==> src/rtl/ps2_gamepad_decoder_if.sv <==
// PS/2 line inputs and decoded receiver/button outputs of ps2_gamepad_decoder.
// master = the decoder; slave = whatever drives the lines and consumes the results.
interface ps2_gamepad_decoder_if;
    logic       ps2_clk_i;
    logic       ps2_data_i;
    logic [7:0] rx_data_o;
    logic       rx_valid_o;
    logic       rx_error_o;
    logic [7:0] device_input_o;

    modport master (
        input  ps2_clk_i, ps2_data_i,
        output rx_data_o, rx_valid_o, rx_error_o, device_input_o
    );

    modport slave (
        output ps2_clk_i, ps2_data_i,
        input  rx_data_o, rx_valid_o, rx_error_o, device_input_o
    );
endinterface

==> src/rtl/ps2_gamepad_decoder.sv <==
// PS/2 receiver plus make/break decoder producing NES controller-1 buttons.
// Strobe 2+FILTER_LEN+1 cycles after PS/2 clock falls, rx pulses one cycle after stop; no backpressure.
module ps2_gamepad_decoder #(
    parameter int CLK_FREQ_HZ = 100000000,
    parameter int FILTER_LEN  = 8,
    parameter int TIMEOUT_US  = 200
) (
    input  logic                  clk_i,
    input  logic                  rst_i,
    ps2_gamepad_decoder_if.master bus
);
    localparam int TO_CYC = CLK_FREQ_HZ / 1000000 * TIMEOUT_US;
    localparam int TW     = $clog2(TO_CYC + 1);
    localparam int FW     = $clog2(FILTER_LEN + 1);

    typedef enum logic [1:0] {S_IDLE, S_DATA, S_PARITY, S_STOP} state_t;

    state_t        state, state_nx;
    logic [1:0]    clk_s, dat_s;
    logic          filt_clk, filt_d, strobe, dat_sync;
    logic [FW-1:0] fcnt;
    logic [7:0]    shreg;
    logic [2:0]    bitcnt;
    logic          par_bit, frame_ok;
    logic [TW-1:0] to_cnt;
    logic          to_expire, shift_en, par_en, done;
    logic [7:0]    rx_data;
    logic          rx_valid, rx_error;
    logic          ext, brk, hit;
    logic [2:0]    hit_idx;
    logic [7:0]    btn, dev;

    assign dat_sync  = dat_s[1];
    assign strobe    = filt_d & ~filt_clk;
    assign to_expire = (state != S_IDLE) && (to_cnt == TW'(TO_CYC - 1));
    assign frame_ok  = dat_sync & (^{shreg, par_bit});

    always_ff @(posedge clk_i) begin
        if (rst_i) begin
            clk_s    <= 2'b11;
            dat_s    <= 2'b11;
            filt_clk <= 1'b1;
            filt_d   <= 1'b1;
            fcnt     <= '0;
        end else begin
            clk_s  <= {clk_s[0], bus.ps2_clk_i};
            dat_s  <= {dat_s[0], bus.ps2_data_i};
            filt_d <= filt_clk;
            // Any sample agreeing with the current level restarts the run count.
            if (clk_s[1] == filt_clk) begin
                fcnt <= '0;
            end else if (fcnt == FW'(FILTER_LEN - 1)) begin
                filt_clk <= clk_s[1];
                fcnt     <= '0;
            end else begin
                fcnt <= fcnt + 1'b1;
            end
        end
    end

    always_ff @(posedge clk_i) begin
        if (rst_i) state <= S_IDLE;
        else       state <= state_nx;
    end

    always_comb begin
        state_nx = state;
        if (strobe) begin
            case (state)
                S_IDLE:   if (!dat_sync) state_nx = S_DATA;
                S_DATA:   if (bitcnt == 3'd7) state_nx = S_PARITY;
                S_PARITY: state_nx = S_STOP;
                S_STOP:   state_nx = S_IDLE;
                default:  state_nx = S_IDLE;
            endcase
        end else if (to_expire) begin
            state_nx = S_IDLE;
        end
    end

    always_comb begin
        shift_en = 1'b0;
        par_en   = 1'b0;
        done     = 1'b0;
        case (state)
            S_DATA:   shift_en = strobe;
            S_PARITY: par_en   = strobe;
            S_STOP:   done     = strobe;
            default: ;
        endcase
    end

    always_ff @(posedge clk_i) begin
        if (rst_i) begin
            shreg    <= '0;
            bitcnt   <= '0;
            par_bit  <= 1'b0;
            to_cnt   <= '0;
            rx_data  <= '0;
            rx_valid <= 1'b0;
            rx_error <= 1'b0;
        end else begin
            rx_valid <= done & frame_ok;
            rx_error <= (done & ~frame_ok) | (to_expire & ~strobe);
            if (done && frame_ok) rx_data <= shreg;
            if (state == S_IDLE) bitcnt <= '0;
            else if (shift_en)   bitcnt <= bitcnt + 1'b1;
            if (shift_en) shreg   <= {dat_sync, shreg[7:1]};
            if (par_en)   par_bit <= dat_sync;
            if (state == S_IDLE || strobe || to_expire) to_cnt <= '0;
            else                                        to_cnt <= to_cnt + 1'b1;
        end
    end

    // A/B/Select ignore the E0 prefix; Enter and the arrows must match it exactly.
    always_comb begin
        hit     = 1'b1;
        hit_idx = 3'd0;
        casez ({ext, rx_data})
            9'b?_0010_0010: hit_idx = 3'd0;
            9'b?_0001_1010: hit_idx = 3'd1;
            9'b?_0010_1001: hit_idx = 3'd2;
            9'b0_0101_1010: hit_idx = 3'd3;
            9'b1_0111_0101: hit_idx = 3'd4;
            9'b1_0111_0010: hit_idx = 3'd5;
            9'b1_0110_1011: hit_idx = 3'd6;
            9'b1_0111_0100: hit_idx = 3'd7;
            default:        hit     = 1'b0;
        endcase
    end

    always_ff @(posedge clk_i) begin
        if (rst_i) begin
            ext <= 1'b0;
            brk <= 1'b0;
            btn <= '0;
        end else if (rx_valid) begin
            case (rx_data)
                8'hE0: ext <= 1'b1;
                8'hF0: brk <= 1'b1;
                8'hAA, 8'hFC: begin
                    btn <= '0;
                    ext <= 1'b0;
                    brk <= 1'b0;
                end
                default: begin
                    if (hit) btn[hit_idx] <= ~brk;
                    ext <= 1'b0;
                    brk <= 1'b0;
                end
            endcase
        end
    end

    always_comb begin
        dev = btn;
        if (btn[4] && btn[5]) dev[5:4] = 2'b00;
        if (btn[6] && btn[7]) dev[7:6] = 2'b00;
    end

    assign bus.rx_data_o      = rx_data;
    assign bus.rx_valid_o     = rx_valid;
    assign bus.rx_error_o     = rx_error;
    assign bus.device_input_o = dev;
endmodule

==> src/flat_wrapper.sv <==
// flat-port wrapper written by rule: the top's interface ports become plain ports
module ps2_gamepad_decoder_flat 
#(
    parameter int CLK_FREQ_HZ = 100000000,
    parameter int FILTER_LEN  = 8,
    parameter int TIMEOUT_US  = 200
)
  (clk_i, rst_i, bus_ps2_clk_i, bus_ps2_data_i, bus_rx_data_o, bus_rx_valid_o, bus_rx_error_o, bus_device_input_o);
  ps2_gamepad_decoder_if bus_i ();
  input  logic clk_i;
  input  logic rst_i;
  input wire logic [$bits(bus_i.ps2_clk_i)-1:0] bus_ps2_clk_i;
  input wire logic [$bits(bus_i.ps2_data_i)-1:0] bus_ps2_data_i;
  output wire logic [$bits(bus_i.rx_data_o)-1:0] bus_rx_data_o;
  output wire logic [$bits(bus_i.rx_valid_o)-1:0] bus_rx_valid_o;
  output wire logic [$bits(bus_i.rx_error_o)-1:0] bus_rx_error_o;
  output wire logic [$bits(bus_i.device_input_o)-1:0] bus_device_input_o;
  assign bus_i.ps2_clk_i = bus_ps2_clk_i;
  assign bus_i.ps2_data_i = bus_ps2_data_i;
  assign bus_rx_data_o = bus_i.rx_data_o;
  assign bus_rx_valid_o = bus_i.rx_valid_o;
  assign bus_rx_error_o = bus_i.rx_error_o;
  assign bus_device_input_o = bus_i.device_input_o;
  ps2_gamepad_decoder #(.CLK_FREQ_HZ(CLK_FREQ_HZ), .FILTER_LEN(FILTER_LEN), .TIMEOUT_US(TIMEOUT_US)) u_core (.clk_i(clk_i), .rst_i(rst_i), .bus(bus_i));
endmodule
==> config.mk <==
export PLATFORM = asap7
export DESIGN_NAME = ps2_gamepad_decoder_flat
export DESIGN_NICKNAME = d
export VERILOG_FILES = /design/src/rtl/ps2_gamepad_decoder_if.sv /design/src/rtl/ps2_gamepad_decoder.sv /design/src/flat_wrapper.sv
export SDC_FILE = /design/constraint.sdc
export NUM_CORES = 1
export LEC_CHECK = 0
export ABC_AREA = 1
export BUFFER_PORTS_ARGS = -buffer_cell BUFx3_ASAP7_75t_R
export CORE_MARGIN = 1
export CORE_UTILIZATION = 61
export CORNER = TC
export CTS_CLUSTER_SIZE = 12
export DETAILED_ROUTE_END_ITERATION = 8
export PLACE_DENSITY_LB_ADDON = 0.1
export SYNTH_ARGS = -nofsm -noshare
export SYNTH_HDL_FRONTEND = slang
export SYNTH_SLANG_ARGS = --single-unit
==> constraint.sdc <==
# times in ps, capacitances in fF
create_clock -name clk_i -period 340 [get_ports clk_i]
set_input_delay 102 -clock clk_i [delete_from_list [all_inputs] [get_ports clk_i]]
set_output_delay 102 -clock clk_i [all_outputs]
set_load 5 [all_outputs]
==> results of run 1 <==
## power by group
part	internal, mW	switching, mW	total (mW)
Combinational	0.00196	0.00420	0.00619
Clock	0.0677	0.0725	0.140
Sequential	0.204	0.000446	0.205
Total	0.274	0.0771	0.351
## state kept, by name (all words and copies together) (netlist names), 2 cells and up
signal and count:
u_core.btn 8, u_core.bitcnt 3, u_core.clk_s 2, u_core.shreg 8
u_core.state 2, u_core.fcnt 4, u_core.to_cnt 15, u_core.bus.rx_data_o 8
u_core.dat_s 2
## kinds of logic after synthesis
logic type / after synthesis
buffers and inverters: 77
AND/OR/NAND/NOR: 173
AO/OA/AOI/OAI: 79
XOR/XNOR: 12
flip-flops: 59
## per-layer routing
metal,up-vias,share of wire
M6,0,0
M1,1315,-
M5,0,0.024
M3,73,0.52
M4,26,0.043
M2,1647,0.41
M7,-,0
## Yosys cell counts
master,instances
BUFx3_ASAP7_75t_R,2
OA211x2_ASAP7_75t_R,1
INVx2_ASAP7_75t_R,4
AND2x2_ASAP7_75t_R,9
INVx3_ASAP7_75t_R,3
AND3x4_ASAP7_75t_R,5
AND4x1_ASAP7_75t_R,3
INVx1_ASAP7_75t_R,53
NOR2x2_ASAP7_75t_R,7
NOR2x1_ASAP7_75t_R,45
XNOR2x2_ASAP7_75t_R,2
OR4x1_ASAP7_75t_R,2
NAND2x2_ASAP7_75t_R,5
INVx4_ASAP7_75t_R,3
INVx5_ASAP7_75t_R,2
XOR2x2_ASAP7_75t_R,10
AND3x1_ASAP7_75t_R,21
NAND2x1_ASAP7_75t_R,45
DFFHQNx1_ASAP7_75t_R,59
OAI21x1_ASAP7_75t_R,23
OR4x2_ASAP7_75t_R,1
NOR3x1_ASAP7_75t_R,3
BUFx6f_ASAP7_75t_R,1
NOR3x2_ASAP7_75t_R,1
AOI21x1_ASAP7_75t_R,27
BUFx2_ASAP7_75t_R,9
OR2x2_ASAP7_75t_R,2
OA21x2_ASAP7_75t_R,22
NAND3x1_ASAP7_75t_R,21
AO21x1_ASAP7_75t_R,6
OR3x1_ASAP7_75t_R,3
## metrics by stage
stage               setup WS [ps]  hold slack (ps)
finish                       28.7             44.8
global route                 12.7             47.4
CTS                          30.3             45.3
detailed placement           34.7             46.6
global placement             36.1             45.8
floorplan                    41.4             45.7
## worst max path at each step
stage	to	slack (ps)	cells after the start
after CTS	u_core.btn[7]	30	11
final	u_core.btn[1]	29	10
after global routing	u_core.btn[5]	13	11
after floorplan	u_core.btn[3]	41	10
after global placement	u_core.btn[1]	36	10
after detailed placement	u_core.btn[1]	35	11
## critical path, cell delays in order (launching register included)
cell and delay [ps]:
DFFHQNx1_ASAP7_75t_R 85, INVx3_ASAP7_75t_R 22, NAND2x1_ASAP7_75t_R 17, NOR2x1_ASAP7_75t_R 20, NAND2x1_ASAP7_75t_R 24, OAI21x1_ASAP7_75t_R 16
NOR2x1_ASAP7_75t_R 13, NAND2x1_ASAP7_75t_R 15, OAI21x1_ASAP7_75t_R 47, OAI21x1_ASAP7_75t_R 21, AOI21x1_ASAP7_75t_R 13
## final cells by class
cell class,count,share of cell area
clock buffers,13,0.0246
clock inverters,1,0.00133
inverters,65,0.0588
multi-input cells,264,0.529
flip-flops and latches,59,0.313
well taps,66,0.0350
repair buffers,24,0.0382
## cell usage in the layout (no fill, tap or decap), drive strengths merged
master,Yosys,routed
NOR2,52,52
OA21,22,22
AOI21,27,27
OAI21,23,23
INV,65,66
OR3,3,3
XOR2,10,10
BUF,12,37
AO21,6,6
OR2,2,2
NAND3,21,21
OA211,1,1
AND4,3,3
DFFHQN,59,59
NOR3,4,4
OR4,3,3
AND2,9,9
XNOR2,2,2
AND3,26,26
NAND2,50,50
==> implementation parameters, run 1 <==
Parameter                              Value

Logic synthesis
  Synthesized-area fraction occupied by and/or/nand/nor cells ... 0.366
  Cells after Synth ... 400
  Synthesized-area fraction occupied by xor and xnor cells ... 0.0381
  Mapped Area ... just over 50 um2
  Sequential element share of the synthesized area ... 0.340
  Cell type with the largest total area after synthesis ... DFFHQNx1_ASAP7_75t_R
  Number of warning messages in the yosys log ... 1
  Area share of fa/ha/maj cells after synthesis ... 0
  Mean Syn Cell Area ... approximately 0.13 um2
  Largest family of logic cells by synthesized area ... simple AND/OR/NAND/NOR gates
  Syn_nets ... between 400 and 500
  Synth cell types ... 31
  Area contributors post-synth ... DFFHQNx1_ASAP7_75t_R, NAND2x1_ASAP7_75t_R, NOR2x1_ASAP7_75t_R, NAND3x1_ASAP7_75t_R, AOI21x1_ASAP7_75t_R
  Area fraction of the dominant cell type after synthesis ... 0.340
  Flops & latches, synth ... just under 60
  Compound-cell area share of the yosys netlist ... 0.173

Status
  Outcome ... finished, final reports clean

Clock tree
  Register clock-pin slew on the reported worst setup and hold paths ... a little under 30 ps
  Total of cells resized after clock tree synthesis ... 0
  Total clock sinks ... 59
  Buffer type at the clock tree root ... BUFx2_ASAP7_75t_R
  Postcts setup bufs ... 0
  Clock Latency Late Sink ... 61 ps
  Max clock buf depth ... 2
  CTS Hold Bufs ... 0
  Number of H-tree branching levels ... 3
  TritonCTS Buffers ... 9
  Clock tree from TritonCTS ... done

Route
  Post-DR wirelength/cell ... 1.46 um
  Number of search-and-repair iterations in the first detailed-routing pass ... 2
  Detailed-routing wirelength on M2 ... slightly below 300 um
  DR WL M3 ... 372 um
  Initial detailed-routing violation count ... 25
  Number of nets with antenna violations after detailed routing ... 0
  Number of vias after detailed routing ... ~3100
  Routed length on M4 ... 31 um
  Via-per-instance ratio ... between 6 and 7
  Total Wirelength ... about 700 um
  DRC violation count after routing ... 0

Power and ir drop
  Leakage Power ... roughly 53 nW
  Total Power ... approximately 0.35 mW
  Power density normalized to cell area ... roughly 6400 nW/um2
  Worst VDD drop ... 0.00193 V

Worst setup path
  Data arrival time of the worst path ... around 360 ps
  Setup crit start ... u_core.bus.rx_data_o[5]
  Worst Setup End Kind ... flop
  Worst reg2reg endpoint ... u_core.btn[1]
  Highest fanout seen on the critical path ... 8
  Worst Path Class, Setup ... flop to flop
  FF-to-FF Start ... u_core.bus.rx_data_o[5]
  Slack of the worst reg-to-reg path ... about 29 ps
  Required arrival time at the worst endpoint ... 386 ps
  Kind of launch point of the worst setup path ... flop
  Reg2Reg Depth ... 10

GRT
  M4 GRT Util ... 0.0171
  Global routing's busiest layer ... M2
  Global route overflow ... 0
  GRT M2 Usage ... 0.166
  Wire length of the first global-routing pass ... about 1.2 mm
  Maximum number of pins on one net before global-route repair ... 20
  Overall fraction of global-route tracks in use ... 0.0762
  Vias in the first global route ... roughly 3000
  GR Layer Usage M3 ... 0.160

Cells and area
  Antenna fix cells ... 0
  Total non-filler cell area in the finished layout ... 55.0 um2
  Multi-input gate area in the final layout ... between 20 and 30 um2
  Core Util, Final ... 0.681
  Net total in the final layout ... roughly 430
  Area delta synth->final ... 8.86%
  Layout Cells excl Fill ... just under 500
  Seq. cell area ... approximately 17 um2
  Proportion of layout cells with a drive suffix above 1 ... 0.270
  Count of filler cells inserted in the layout ... roughly 450

STA
  Share of the clock period used by the worst path ... 0.916
  Max transition margin ... 0.625
  Post-route minimum period ... 311 ps
  Max-slew violation total from the final report ... 0
  Transition time at the pin with the least slew margin ... between 100 and 150 ps
  Unrepaired setup endpoints after global routing ... no
  Maximum clock frequency ... 3210 MHz
  Final number of setup-violating endpoints ... 0
  Worst clock skew ... between 5 and 6 ps
  TNS Setup ... 0 ps
  Final hold viol count ... 0

Floorplanning
  Number of top-level pins ... 22
  Core area ... between 80 and 90 um2
  Horizontal extent of the die ... ~11 um
  Effective utilization at floorplan ... 0.625
  Floorplan die area ... between 100 and 150 um2
  Vertical extent of the die ... 11.1 um
  Rows ... 33

Job
  Count of maximum capacitance violations ... 0

Hold path
  Min-Delay Path Class ... flop to flop
  Sink of the worst hold path ... u_core.clk_s[1]
  Hold Path Stages ... 1
  Origin of the worst min-delay path ... u_core.clk_s[0]

Place
  IO buf count ... 21
  Number of placed instances, taps included ... roughly 480
  Sum of net half-perimeters after detailed placement ... roughly 580 um
  Placement Cell Area ... roughly 54 um2
  Placer congestion estimate ... ~0.57
(Power assumes the default switching activity.)
==> run 2, diff against run 1 <==
- ABC_AREA: 1 -> not set
- CORE_UTILIZATION: 61 -> 60
==> run 2 against run 1 <==
Worst setup slack lost 20 ps. Sequential cell count did not move. Wire length is 17% lower. Sequential share of layout area grew 6.9 points. Critical path depth decreased by 3. Count of clock-buffer cells in the layout stayed put. Non-clock buffer count is 9 higher. Clock skew shrank 0.44 ps. Hold slack better by 0.97 ps. Critical path type unchanged. Largest power group unchanged.
==> implementation parameters, run 2 <==
Parameter                              Value

GRT
  Vias in the first global route ... between 2000 and 2500
  Wire length of the first global-routing pass ... approximately 1.0 mm
  Maximum number of pins on one net before global-route repair ... 37
  Overall fraction of global-route tracks in use ... 0.0763
  Global route overflow ... 0

Clock tree
  Postcts setup bufs ... 0
  TritonCTS Buffers ... 9
  Clock tree from TritonCTS ... done
  Total clock sinks ... 59
  Total of cells resized after clock tree synthesis ... 0
  Register clock-pin slew on the reported worst setup and hold paths ... roughly 29 ps
  Clock Latency Late Sink ... around 60 ps
  Buffer type at the clock tree root ... BUFx2_ASAP7_75t_R
  Number of H-tree branching levels ... 3
  Max clock buf depth ... 2
  CTS Hold Bufs ... 0

Place
  IO buf count ... 21
  Sum of net half-perimeters after detailed placement ... between 400 and 500 um
  Placer congestion estimate ... 0.513
  Placement Cell Area ... around 44 um2

Job
  Count of maximum capacitance violations ... 0

Floorplanning
  Rows ... 30
  Core area ... 66.0 um2
  Vertical extent of the die ... between 10 and 15 um
  Number of top-level pins ... 22
  Horizontal extent of the die ... roughly 10 um
  Effective utilization at floorplan ... 0.612
  Floorplan die area ... between 100 and 150 um2

Worst setup path
  Kind of launch point of the worst setup path ... flop
  Data arrival time of the worst path ... 378 ps
  Highest fanout seen on the critical path ... 6
  FF-to-FF Start ... u_core.bus.rx_data_o[4]
  Worst reg2reg endpoint ... u_core.btn[6]
  Slack of the worst reg-to-reg path ... about 8.4 ps
  Required arrival time at the worst endpoint ... roughly 390 ps
  Reg2Reg Depth ... 7
  Worst Path Class, Setup ... flop to flop
  Worst Setup End Kind ... flop

Route
  Initial detailed-routing violation count ... 70
  Post-DR wirelength/cell ... approximately 1.5 um
  DRC violation count after routing ... 0
  Number of nets with antenna violations after detailed routing ... 0
  Total Wirelength ... approximately 590 um
  Detailed-routing wirelength on M2 ... approximately 250 um
  Number of search-and-repair iterations in the first detailed-routing pass ... 2
  Number of vias after detailed routing ... between 2000 and 3000
  Routed length on M4 ... slightly below 40 um
  DR WL M3 ... 280 um
  Via-per-instance ratio ... approximately 6.7

Logic synthesis
  Most instantiated flip-flop cell in the synthesis netlist ... DFFHQNx1_ASAP7_75t_R
  Synth cell types ... 29
  Most common library cells after synthesis ... DFFHQNx1_ASAP7_75t_R, NAND2x1_ASAP7_75t_R, INVx1_ASAP7_75t_R
  Area contributors post-synth ... DFFHQNx1_ASAP7_75t_R, NAND2x1_ASAP7_75t_R, OA211x2_ASAP7_75t_R, OR3x1_ASAP7_75t_R, AND3x1_ASAP7_75t_R
  Cells after Synth ... between 300 and 400
  Syn_nets ... around 310
  Cell type with the largest total area after synthesis ... DFFHQNx1_ASAP7_75t_R
  Flops & latches, synth ... 59
  Area fraction of the dominant cell type after synthesis ... 0.426
  Cell with the most instances after synthesis ... DFFHQNx1_ASAP7_75t_R
  Mean Syn Cell Area ... roughly 0.13 um2
  Number of warning messages in the yosys log ... 1
  Share of async-settable or async-resettable flops after synthesis ... 0
  Sequential element share of the synthesized area ... 0.426
  Mapped Area ... slightly above 40 um2

STA
  Share of the clock period used by the worst path ... 0.975
  Worst clock skew ... 5.04 ps
  Maximum clock frequency ... 3020 MHz
  TNS Setup ... 0 ps
  Transition time at the pin with the least slew margin ... 102 ps
  Unrepaired setup endpoints after global routing ... no
  Max-slew violation total from the final report ... 0
  Final hold viol count ... 0
  Max transition margin ... 0.682
  Post-route minimum period ... around 330 ps
  Final number of setup-violating endpoints ... 0

Hold path
  Origin of the worst min-delay path ... u_core.clk_s[0]
  Min-Delay Path Class ... flop to flop
  Sink of the worst hold path ... u_core.clk_s[1]
  Hold Path Stages ... 1

Cells and area
  Count of filler cells inserted in the layout ... between 300 and 400
  Register containing the most flip-flops in the final layout ... u_core.to_cnt
  Proportion of layout cells with a drive suffix above 1 ... 0.338
  Net total in the final layout ... ~340
  Commonest non-fill, non-tap cell in the layout ... DFFHQNx1_ASAP7_75t_R
  Total non-filler cell area in the finished layout ... roughly 45 um2
  Flip-flop count of the largest register, all copies and words added ... 15
  Leading cell types in the layout, fill and taps excluded ... DFFHQNx1_ASAP7_75t_R, NAND2x1_ASAP7_75t_R, BUFx3_ASAP7_75t_R
  Area delta synth->final ... 11.4%
  Antenna fix cells ... 0

Status
  Outcome ... finished, final reports clean

Power and ir drop
  Power density normalized to cell area ... 7490 nW/um2
  Worst VDD drop ... between 0.002 and 0.0025 V
  Leakage Power ... between 40 and 50 nW
run 2: changes by cell type after synthesis, moves of 7 or more:
cell | before | now
AO32x1_ASAP7_75t_R | 0 | 7
AOI21x1_ASAP7_75t_R | 27 | 3
INVx1_ASAP7_75t_R | 53 | 30
NAND3x1_ASAP7_75t_R | 21 | 0
NOR2x1_ASAP7_75t_R | 45 | 9
NOR2x2_ASAP7_75t_R | 7 | 0
OA211x2_ASAP7_75t_R | 1 | 17
OA21x2_ASAP7_75t_R | 22 | 4
OAI21x1_ASAP7_75t_R | 23 | 7
OR2x2_ASAP7_75t_R | 2 | 9
OR3x1_ASAP7_75t_R | 3 | 21
run 2: worst max-delay path, stage by stage (launching register included):
cell	delay [ps]
DFFHQNx1_ASAP7_75t_R	79
INVx3_ASAP7_75t_R	21
OR4x1_ASAP7_75t_R	47
OR4x1_ASAP7_75t_R	52
AND5x1_ASAP7_75t_R	30
NAND2x1_ASAP7_75t_R	18
AND4x1_ASAP7_75t_R	43
AO32x1_ASAP7_75t_R	28
run 2: worst max-delay path by stage:
stage	slack [ps]	cells after the start	end	from
final	8	7	u_core.btn[6]	u_core.bus.rx_data_o[4]
after global routing	0.1	7	u_core.btn[6]	u_core.bus.rx_data_o[4]
after CTS	12	7	u_core.btn[6]	u_core.bus.rx_data_o[4]
after detailed placement	13	7	u_core.btn[2]	u_core.bus.rx_data_o[4]
after global placement	15	7	u_core.btn[2]	u_core.bus.rx_data_o[4]
after floorplan	12	7	u_core.to_cnt[13]	u_core.to_cnt[0]
run 2: report_power, final:
part	switching (mW)	internal, mW	total, mW
Clock	0.0707	0.0558	0.126
Combinational	0.00354	0.00209	0.00566
Sequential	0.000622	0.204	0.205
run 2: cell type report:
type	count	area, um2	share of cell area
clock buffer	13	1.21	0.0269
clock inverter	1	0.0729	0.00162
inverter	35	1.62	0.0359
multi-input combinational	199	20.3	0.450
sequential	59	17.2	0.382
tap	60	1.75	0.0389
timing repair buffer	33	2.89	0.0641
run 2: routing by layer:
metal  share of wire  track usage  up-vias
M1                 -            -     1104
M2              0.42        0.170     1439
M3              0.47        0.146      113
M4             0.066       0.0240       25
M5             0.037       0.0350        0
M6                 0            0        0
M7                 0            0        -
run 2: logic make-up after synthesis:
family / synth area share
AND/OR/NAND/NOR: 0.309
XOR/XNOR: 0.0599
buffers and inverters: 0.0728
flip-flops: 0.426
AO/OA/AOI/OAI: 0.133
run 2: stage by stage:
step                hold slack, ps  setup WS (ps)  power (mW)  std cells   util
floorplan                     45.7           11.8       0.218        310      -
global placement              45.8           15.1       0.220        386  0.662
detailed placement            46.5           13.4       0.220        386  0.662
CTS                           45.8           11.9       0.339        400  0.682
global route                  46.1          0.141       0.345        400  0.682
finish                        45.7           8.40       0.337        400  0.682
